## config.mk

```make
export PLATFORM = asap7
export DESIGN_NAME = dpram
export DESIGN_NICKNAME = d
export VERILOG_FILES = /design/src/rtl/dpram_pkg.sv /design/src/rtl/dpram_array.sv /design/src/rtl/dpram.sv
export SDC_FILE = /design/constraint.sdc
export NUM_CORES = 2
export LEC_CHECK = 0
export BUFFER_PORTS_ARGS = -buffer_cell BUFx4_ASAP7_75t_R
export CAP_MARGIN = 5
export CORE_ASPECT_RATIO = 0.9
export CORE_MARGIN = 1.2
export CORE_UTILIZATION = 45
export CORNER = TC
export DETAILED_ROUTE_END_ITERATION = 10
export HOLD_SLACK_MARGIN = 15.0
export PLACE_DENSITY = 0.66
export SETUP_SLACK_MARGIN = 30.0
export SLEW_MARGIN = 20
export SYNTH_ARGS = -nofsm -noshare
export SYNTH_HDL_FRONTEND = slang
export SYNTH_SLANG_ARGS = --single-unit
```

## constraint.sdc

```tcl
# times in ps, capacitances in fF
create_clock -name clock -period 530 [get_ports clock]
set_input_delay 26.5 -clock clock [delete_from_list [all_inputs] [get_ports clock]]
set_output_delay 26.5 -clock clock [all_outputs]
set_load 1 [all_outputs]
```

## src/rtl/dpram_pkg.sv

```systemverilog
// Shared sizing for the simple dual-port RAM.
package dpram_pkg;

    localparam int DATA_W_DEF = 8;
    localparam int ADDR_W_DEF = 8;
    localparam int DEPTH_DEF  = 2 ** ADDR_W_DEF;

    // Number of words addressable with an aw-bit address.
    function automatic int depth_of(input int aw);
        return 2 ** aw;
    endfunction

endpackage

```

## src/rtl/dpram_array.sv

```systemverilog
// Storage array: synchronous write, combinational read, no reset so it maps to block RAM.
module dpram_array
    import dpram_pkg::*;
#(
    parameter int DATA_W = DATA_W_DEF,
    parameter int ADDR_W = ADDR_W_DEF
) (
    input  logic              clock,
    input  logic              we,
    input  logic [ADDR_W-1:0] waddr,
    input  logic [DATA_W-1:0] wdata,
    input  logic [ADDR_W-1:0] raddr,
    output logic [DATA_W-1:0] rdata
);

    localparam int DEPTH = depth_of(ADDR_W);

    // Power-up contents are all zero; rst_n never touches the array.
    logic [DATA_W-1:0] mem [DEPTH] = '{default: '0};

    // Write port.
    always_ff @(posedge clock) begin
        if (we) mem[waddr] <= wdata;
    end

    assign rdata = mem[raddr];

endmodule

```

## src/rtl/dpram.sv

```systemverilog
// Simple dual-port RAM, one write port, one read port, 2-cycle registered read.
//
// The read address is registered at edge N and the array output is registered
// into q at edge N+1. The write request is registered alongside the read
// address and committed to the array at edge N+1, in step with the array read.
// A read and write of the same address sampled on the same edge therefore
// returns the old word, while any later read already sees the new one.
module dpram
    import dpram_pkg::*;
#(
    parameter int DATA_W = DATA_W_DEF,
    parameter int ADDR_W = ADDR_W_DEF
) (
    input  logic              clock,
    input  logic              rst_n,
    input  logic [DATA_W-1:0] data,
    input  logic [ADDR_W-1:0] wraddress,
    input  logic              wren,
    input  logic [ADDR_W-1:0] rdaddress,
    output logic [DATA_W-1:0] q
);

    logic [ADDR_W-1:0] rd_addr_r;
    logic              wr_en_r;
    logic [ADDR_W-1:0] wr_addr_r;
    logic [DATA_W-1:0] wr_data_r;
    logic [DATA_W-1:0] arr_rdata;

    dpram_array #(
        .DATA_W (DATA_W),
        .ADDR_W (ADDR_W)
    ) u_array (
        .clock (clock),
        .we    (wr_en_r),
        .waddr (wr_addr_r),
        .wdata (wr_data_r),
        .raddr (rd_addr_r),
        .rdata (arr_rdata)
    );

    // Address/write capture and output register; reset drops in-flight reads and writes.
    always_ff @(posedge clock or negedge rst_n) begin
        if (!rst_n) begin
            rd_addr_r <= '0;
            wr_en_r   <= 1'b0;
            wr_addr_r <= '0;
            wr_data_r <= '0;
            q         <= '0;
        end else begin
            rd_addr_r <= rdaddress;
            wr_en_r   <= wren;
            wr_addr_r <= wraddress;
            wr_data_r <= data;
            q         <= arr_rdata;
        end
    end

endmodule

```

## asap7_excerpts/config.mk

```make
# Some lines of asap7/config.mk
# A value set with ?= is a default, which the design's own settings replace.
export DONT_USE_CELLS          = *x1p*_ASAP7* *xp*_ASAP7*
export DONT_USE_CELLS          += SDF* ICG*
export IO_PLACER_H             ?= M4
export IO_PLACER_V             ?= M5
export MIN_ROUTING_LAYER       ?= M2
export MIN_CLK_ROUTING_LAYER   ?= M4
export MAX_ROUTING_LAYER       ?= M7
```

## asap7_excerpts/tech.lef

```lef
# Some lines of asap7/lef/asap7_tech_1x_201209.lef
LAYER M2
  TYPE ROUTING ;
  DIRECTION HORIZONTAL ;
  WIDTH 0.018 ;
  PITCH 0.045 0.036 ;
END M2
LAYER M3
  TYPE ROUTING ;
  DIRECTION VERTICAL ;
  PITCH 0.036 ;
  WIDTH 0.018 ;
END M3
LAYER M4
  TYPE ROUTING ;
  DIRECTION HORIZONTAL ;
  PITCH 0.048 ;
  WIDTH 0.024 ;
END M4
LAYER M5
  TYPE ROUTING ;
  DIRECTION VERTICAL ;
  PITCH 0.048 ;
  WIDTH 0.024 ;
END M5
LAYER M6
  TYPE ROUTING ;
  DIRECTION HORIZONTAL ;
  PITCH 0.064 ;
  WIDTH 0.032 ;
END M6
LAYER M7
  TYPE ROUTING ;
  DIRECTION VERTICAL ;
  PITCH 0.064 ;
  WIDTH 0.032 ;
  TYPE ROUTING ;
  DIRECTION VERTICAL ;
END M7
# Some lines of asap7/lef/asap7sc7p5t_28_R_1x_220121a.lef
SITE asap7sc7p5t
  CLASS CORE ;
  SIZE 0.054 BY 0.270 ;
END asap7sc7p5t
```

## asap7_excerpts/setRC.tcl

```tcl
# Some lines of asap7/setRC.tcl
# Resistance in kohm and capacitance in fF, per um of wire. Final timing uses extracted values instead.
set_layer_rc -layer M2 -resistance 4.62311E-02 -capacitance 1.84542E-01
set_layer_rc -layer M3 -resistance 3.63251E-02 -capacitance 1.53955E-01
set_layer_rc -layer M4 -resistance 2.03083E-02 -capacitance 1.89434E-01
set_layer_rc -layer M5 -resistance 1.93005E-02 -capacitance 1.71593E-01
set_layer_rc -layer M6 -resistance 1.18619E-02 -capacitance 1.76146E-01
set_layer_rc -layer M7 -resistance 1.25311E-02 -capacitance 1.47030E-01
set_wire_rc -signal -resistance 3.23151E-02 -capacitance 1.73323E-01
set_wire_rc -clock -resistance 5.13971E-02 -capacitance 1.44549E-01
```

## asap7_excerpts/cells.lib

```liberty
/* Parts of the Liberty data used for synthesis and timing (excerpt, values as in the source). It
   holds, for a selection of cell families, the type with the most total area after synthesis. Some
   cells of the worst setup path after layout are included. Some of that path's arcs have their
   delay table, in full. Where several tables fit an arc's edges, the slowest sets its delay; tables
   that set no delay on this path are left out. The other tables are samples, cut to their first
   index points. All files have the units and conditions of the first. Other cells, attributes and
   tables are omitted. */
/* asap7/lib/NLDM/asap7sc7p5t_AO_RVT_TT_nldm_211120.lib.gz */
library (asap7sc7p5t_AO_RVT_TT_nldm_211120) {
  delay_model : table_lookup;
  capacitive_load_unit (1,ff);
  leakage_power_unit : "1pW";
  time_unit : "1ps";
  voltage_unit : "1V";
  nom_temperature : 25;
  nom_voltage : 0.7;
  operating_conditions (PVT_0P7V_25C) {
    process : 1;
    temperature : 25;
    voltage : 0.7;
  }
  cell (AOI21x1_ASAP7_75t_R) {
    area : 0.11664;
    leakage_power () {
      value : 126.959;
    }
    pin (Y) {
      direction : output;
      function : "(!A1 * !B) + (!A2 * !B)";
    }
    pin (A1) {
      direction : input;
      capacitance : 1.11252;
    }
    pin (A2) {
      direction : input;
      capacitance : 0.963289;
    }
    pin (B) {
      direction : input;
      capacitance : 1.13437;
    }
  }
}
/* asap7/lib/NLDM/asap7sc7p5t_OA_RVT_TT_nldm_211120.lib.gz */
library (asap7sc7p5t_OA_RVT_TT_nldm_211120) {
  lu_table_template (delay_template_7x7_x1) {
    variable_1 : input_net_transition;
    variable_2 : total_output_net_capacitance;
  }
  cell (OA211x2_ASAP7_75t_R) {
    area : 0.11664;
    leakage_power () {
      value : 158.446;
    }
    pin (Y) {
      direction : output;
      function : "(A1 * B * C) + (A2 * B * C)";
    }
    pin (A1) {
      direction : input;
      capacitance : 0.488092;
    }
    pin (A2) {
      direction : input;
      capacitance : 0.516908;
    }
    pin (B) {
      direction : input;
      capacitance : 0.393812;
    }
    pin (C) {
      direction : input;
      capacitance : 0.404454;
    }
  }
  cell (OA31x2_ASAP7_75t_R) {
    area : 0.2187;
    pin (Y) {
      direction : output;
      function : "(A1 * B1) + (A2 * B1) + (A3 * B1)";
      timing () {
        related_pin : "B1";
        timing_sense : positive_unate;
        timing_type : combinational;
        when : "(A1 * !A2 * !A3)";
        cell_fall (delay_template_7x7_x1) {
          index_1 ("5, 10, 20, 40, 80, 160, 320");
          index_2 ("1.44, 2.88, 5.76, 11.52, 23.04, 46.08, 92.16");
          values ( \
            "26.5184, 30.6607, 37.0893, 47.7973, 67.172, 104.78, 179.658", \
            "28.1482, 32.2877, 38.7167, 49.4156, 68.7913, 106.415, 181.293", \
            "31.9345, 36.0596, 42.4927, 53.1991, 72.5896, 110.209, 185.09", \
            "39.3241, 43.4521, 49.8757, 60.4876, 79.8991, 117.528, 192.416", \
            "51.4608, 55.9116, 62.5853, 73.5494, 93.0383, 130.671, 205.549", \
            "68.6239, 73.6276, 81.0637, 92.6481, 112.58, 150.278, 225.16", \
            "92.5154, 98.2587, 106.697, 119.25, 140.024, 177.925, 252.845" \
          );
        }
      }
    }
    pin (A1) {
      direction : input;
      capacitance : 0.881756;
    }
    pin (A2) {
      direction : input;
      capacitance : 0.886317;
    }
    pin (A3) {
      direction : input;
      capacitance : 1.06364;
    }
    pin (B1) {
      direction : input;
      capacitance : 0.5018;
    }
  }
}
/* asap7/lib/NLDM/asap7sc7p5t_SEQ_RVT_TT_nldm_220123.lib */
library (asap7sc7p5t_SEQ_RVT_TT_nldm_220123) {
  lu_table_template (delay_template_7x7) {
    variable_1 : input_net_transition;
    variable_2 : total_output_net_capacitance;
  }
  power_lut_template (passive_power_template_7x1) {
    variable_1 : input_transition_time;
  }
  cell (DFFASRHQNx1_ASAP7_75t_R) {
    area : 0.37908;
    pin (QN) {
      direction : output;
      function : "IQN";
      timing () {
        related_pin : "CLK";
        timing_sense : non_unate;
        timing_type : rising_edge;
        cell_fall (delay_template_7x7) {
          index_1 ("5, 10, 20, 40, 80, 160, 320");
          index_2 ("0.72, 1.44, 2.88, 5.76, 11.52, 23.04, 46.08");
          values ( \
            "52.3163, 58.133, 67.2161, 80.6453, 102.26, 141.037, 216.121", \
            "54.0278, 59.8579, 68.9454, 82.3745, 103.994, 142.767, 217.848", \
            "57.3852, 63.2169, 72.3062, 85.7377, 107.359, 146.133, 221.215", \
            "63.0432, 68.8819, 77.9739, 91.4094, 113.046, 151.79, 226.828", \
            "71.2421, 77.1001, 86.1947, 99.6339, 121.274, 160.028, 235.072", \
            "82.509, 88.3227, 97.4044, 110.844, 132.466, 171.227, 246.26", \
            "97.6352, 103.419, 112.47, 125.896, 147.549, 186.348, 261.403" \
          );
        }
      }
    }
    pin (CLK) {
      direction : input;
      capacitance : 0.462899;
    }
    pin (D) {
      direction : input;
      capacitance : 0.561679;
    }
    pin (RESETN) {
      direction : input;
      capacitance : 0.73979;
    }
    pin (SETN) {
      direction : input;
      capacitance : 1.07945;
    }
    ff (IQN,IQNN) {
      clear : "!SETN";
      clocked_on : "CLK";
      next_state : "!D";
      preset : "!RESETN";
    }
  }
  cell (DFFHQNx1_ASAP7_75t_R) {
    area : 0.2916;
    leakage_power () {
      value : 229.737;
    }
    pin (QN) {
      direction : output;
      function : "IQN";
    }
    pin (CLK) {
      direction : input;
      capacitance : 0.474736;
      internal_power () {
        when : "(!D * !QN)";
        fall_power (passive_power_template_7x1) {
          index_1 ("5, 10, 20");
          values ( \
            "0.573837, 0.570405, 0.564506" \
          );
        }
      }
    }
    pin (D) {
      direction : input;
      capacitance : 0.558822;
    }
    ff (IQN,IQNN) {
      clocked_on : "CLK";
      next_state : "!D";
    }
  }
}
/* asap7/lib/NLDM/asap7sc7p5t_SIMPLE_RVT_TT_nldm_211120.lib.gz */
library (asap7sc7p5t_SIMPLE_RVT_TT_nldm_211120) {
  cell (AND3x1_ASAP7_75t_R) {
    area : 0.08748;
    leakage_power () {
      value : 100.76;
    }
    pin (Y) {
      direction : output;
      function : "(A * B * C)";
    }
    pin (A) {
      direction : input;
      capacitance : 0.589755;
    }
    pin (B) {
      direction : input;
      capacitance : 0.553015;
    }
    pin (C) {
      direction : input;
      capacitance : 0.55229;
    }
  }
  cell (NAND2x1_ASAP7_75t_R) {
    area : 0.08748;
    leakage_power () {
      value : 91.2355;
    }
    pin (Y) {
      direction : output;
      function : "(!A) + (!B)";
    }
    pin (A) {
      direction : input;
      capacitance : 0.990183;
    }
    pin (B) {
      direction : input;
      capacitance : 0.990331;
    }
  }
}
```

== Use of the excerpt's cells after synthesis ==
{| class="wikitable"
|+ Cells by type
! cell type !! number !! area of all instances (µm²)
|-
| DFFHQNx1 || 2048 || 597.197
|-
| AOI21x1 || 1668 || 194.556
|-
| AND3x1 || 1375 || 120.285
|-
| NAND2x1 || 1165 || 101.914
|-
| OA211x2 || 661 || 77.099
|-
| DFFASRHQNx1 || 33 || 12.510
|-
| OA31x2 || 6 || 1.312
|-
| other types (33) || 4096 || 356.277
|-
| total || 11052 || 1461.149
|}

== Cell delays on the worst setup path of the routed design ==
With extracted wires. A load is pins plus wire; the timer also models wire resistance, so a delay can differ from the table's value at that load.

* Path kind: register -> register
* Clock arrival at the launching flip-flop: 131.8 ps

{| class="wikitable"
|+ Arc by arc
! cell type !! timing arc !! edges !! wire delay to the input (ps) !! slew at the input (ps) !! load (fF) !! arc delay (ps) !! output arrival (ps)
|-
| DFFASRHQNx1 || CLK->QN || rise->fall || 0.0 || 19.6 || 2.61 || 70.4 || 202.1
|-
| BUFx6f || A->Y || fall->fall || 0.2 || 36.7 || 16.49 || 33.7 || 236.0
|-
| BUFx6f || A->Y || fall->fall || 5.0 || 30.2 || 2.32 || 23.8 || 264.9
|-
| BUFx6f || A->Y || fall->fall || 0.4 || 8.1 || 50.37 || 30.7 || 296.0
|-
| AND2x2 || A->Y || fall->fall || 21.0 || 94.9 || 13.77 || 65.9 || 382.8
|-
| OA211x2 || B->Y || fall->fall || 2.1 || 56.4 || 1.91 || 54.6 || 439.6
|-
| OR4x1 || D->Y || fall->fall || 0.5 || 17.7 || 0.71 || 39.0 || 479.0
|-
| AND4x1 || D->Y || fall->fall || 0.1 || 15.7 || 3.24 || 28.2 || 507.3
|-
| OA33x2 || B1->Y || fall->fall || 1.2 || 27.8 || 5.13 || 51.0 || 559.5
|-
| OR4x1 || B->Y || fall->fall || 2.4 || 33.7 || 0.70 || 40.6 || 602.5
|-
| OA31x2 || B1->Y || fall->fall || 0.1 || 15.6 || 0.61 || 27.9 || 630.4
|}

* Data arrival time: 630.5 ps
* Data required time: 648.8 ps
* Slack: 18.3 ps

==> run summary <==
Critical Path Source: rd_addr_r[0]$_DFF_PN0_
PnR worst setup slack: 18.30 ps
most common cell in the netlist: DFFHQNx1
Internal Pwr Total: 0.008187 W
Post-Synthesis Cells: 11052
fraction of registers with async set or reset after synthesis: 1.586%
port bufs: 34
Crit path required time: 649 ps
die area: 0.003527 mm²
Iter 0 DRT Violations: 2700
global-route wire length before repair: 58940 µm
Sw Share: 23.72%
drc violations: 0
fmax: 1954 MHz
FF-to-FF Start: rd_addr_r[0]$_DFF_PN0_
Yosys top cell by area: DFFHQNx1
Comb pwr share: 10.8%
power share of the clock group: 40.6%
synthesis-stage register bit count: 2081
via count: 106904
CTS H-tree depth: 3
GRT Overall Usage: 13.48%
layout cell share with drive strength beyond 1: 27.34%
crit path max fanout: 52
critical path depth: 10
synth unique cells: 40
Clock Tree Buf Depth: 4
Least-Margin Pin Slew: 270.6 ps
Synth top cells by count: DFFHQNx1 (2048), AOI21x1 (1668), AND3x1 (1375)
Routed Antenna Nets: 0
critical path's most frequent cell: BUFx6f
busiest grt layer: M2
VDD IR-drop max: 3896 µV
vias per inst: 9.318
Cell Rows: 199
sequential element share of the synthesized area: 41.73%
Arr. time, crit path: 630 ps
total of max-cap violations: 0
buffer and inverter count on the worst path: 3
setup violators final: 0
die width: 62.46 µm
class of the most critical setup path: flip-flop to flip-flop
CTS buffer count: 117
M3 GRT Util: 26.63%
Rel. slew slack: 15.43%
CP endpoint kind: flip-flop
Reg2Reg Depth: 10
mapped cell area: 0.001461 mm²
CP max-delay cell: DFFASRHQNx1
Static Leakage: 1489 nW
RSZ-0062 raised after global routing: true
CP cell instances: BUFx6f > BUFx6f > BUFx6f > AND2x2 > OA211x2 > OR4x1 > AND4x1 > OA33x2 > OR4x1 > OA31x2
Most used DFF post-synth: DFFHQNx1
# clock sinks: 2081
M2 Use GR: 33.03%
starting density of the core: 45.33%
Final nets: 10811
NetSw: 0.002546 W
cell class contributing the biggest share of worst-path delay: simple AND/OR/NAND/NOR gates
Ys Warns: 1
TritonCTS clock tree: built
worst-skew pair later-pin latency: 132 ps
Seq pwr share: 48.6%
Layout Skew: 15.27 ps
Synth area leaders: DFFHQNx1 (41%), AOI21x1 (13%), AND3x1 (8.2%)
Power Density: 7006 mW/mm²
post-route clock period utilization: 96.55%
vias in the first global route: 91110
global placement routability congestion: 0.6004
Tightest Hold Check Type: primary input to asynchronous set/reset pin
grt M4 use: 4.140%
run status: completed
grt total ovfl: 0
slowest stage delay, CP: 70 ps
Post-Route Setup TNS: 0 ps
FILL cells: 14851
drt total wl: 41350 µm
crit start category: flip-flop
Layout Area Growth over Synthesis: 4.863%
# IOs: 35
core area: 0.003223 mm²
Avg WL per Cell: 3.604 µm
Detailed Place HPWL: 26760 µm
largest net degree at the start of global routing: 98
chip height: 56.46 µm
post-layout minimum cycle time: 511.7 ps
ANT cells: 0
Clock Tree Root: BUFx16f
top-area cell type share of the netlist area: 40.87%
Synth Area per Inst: 0.1322 µm²
Reg clk slew, reported paths: 20 ps
Post-Place Worst Slack: 0.3815 ps
Hold Vio Cnt, Final: 0
drt pass-1 iters: 5
fin. max-slew vios: 0
==> repair_timing <==
item / CTS / global route
hold endpoints to repair: 58 / 0
gates resized for setup: 0 / 7
setup buffers: 3 / 4
hold buffers: 211 / 0
gates cloned: 0 / 1
pin swaps: 0 / 8
setup endpoints to repair: 7 / 8
==> final timing paths <==
path,end,slack [ps]
max,q[2]$_DFF_PN0_,18
min,rd_addr_r[0]$_DFF_PN0_,37
max reg2reg,q[2]$_DFF_PN0_,18
min reg2reg,u_array.mem[192][2]$_DFFE_PP_,52
max in group asynchronous,rd_addr_r[2]$_DFF_PN0_,373
min in group clock,wr_data_r[7]$_DFF_PN0_,37
==> power groups by stage <==
stage                     registers [W]  clock network (W)  logic, W
after floorplan                 0.00534                  0  0.000919
after global placement          0.00537                  0   0.00110
after detailed placement        0.00537                  0   0.00111
after CTS                       0.00523            0.00435   0.00114
after global routing            0.00522            0.00449   0.00120
final                           0.00522            0.00435   0.00116
==> worst reg2reg max path, stage by stage, from the launching register on <==
cell	delay, ps
DFFASRHQNx1	70
BUFx6f	34
BUFx6f	29
BUFx6f	31
AND2x2	87
OA211x2	57
OR4x1	39
AND4x1	28
OA33x2	52
OR4x1	43
OA31x2	28
==> metal layers <==
layer / wire (µm) / part of all wire [%]
M7: 1 / 0.0024
M6: 13 / 0.031
M5: 922 / 2.2
M4: 5767 / 14
M3: 19570 / 47
M2: 15070 / 36
==> registers in the layout (all words and copies together) (netlist names) <==
name         flops
q                8
wr_en_r          1
rd_addr_r        8
wr_addr_r        8
u_array.mem   2048
wr_data_r        8
==> kinds of logic after synthesis <==
| logic type | share of synthesized area [%] |
|---|---|
| compound gates | 28.50 |
| other cells | 0.002994 |
| simple gates | 22.67 |
| buf+inv | 7.101 |
| flops | 41.73 |
==> final cells by class <==
class	count	area [µm²]	area share [%]
clock buffer	182	62.36	4.070
clock inverter	27	2.347	0.1532
multi-input combinational	7383	747.7	48.80
sequential	2081	609.7	39.79
tap	599	17.47	1.140
inverter	523	23.42	1.528
tie	33	1.443	0.09421
timing repair buffer	645	67.81	4.426
==> metrics by stage <==
step	area [µm²]	hold slack, ps	utilization, %	std cells	power [W]
after floorplan	1463	5.337	-	11084	0.006261
after global placement	1450	39.08	44.97	11040	0.006474
after detailed placement	1450	39.08	44.97	11040	0.006485
after CTS	1530	16.80	47.47	11463	0.01072
after global routing	1532	31.87	47.53	11473	0.01091
final	1532	36.54	47.53	11473	0.01073
==> placed cells by master (no fill, tap or decap), types with 3 or more instances in the layout <==
cell	instances
AO33x2	28
OR3x1	126
AOI21x1	1668
NAND2x1	1165
AO32x1	20
INVx4	4
BUFx10	62
AND3x1	1375
OA21x2	455
OA211x2	661
BUFx6f	135
OR2x2	288
AND4x1	13
OR4x1	104
BUFx16f	10
DFFHQNx1	2048
INVx5	9
AO21x1	438
OA31x2	6
BUFx4	35
NOR2x1	72
AND2x2	618
INVx3	18
TIEHIx1	33
BUFx3	220
BUFx4f	14
INVx1	513
AO221x1	46
OAI22x1	3
AOI211x1	149
OA33x2	41
OAI21x1	89
DFFASRHQNx1	33
OA221x2	7
BUFx2	227
BUFx24	121
Power figures use the tool's default switching activity.
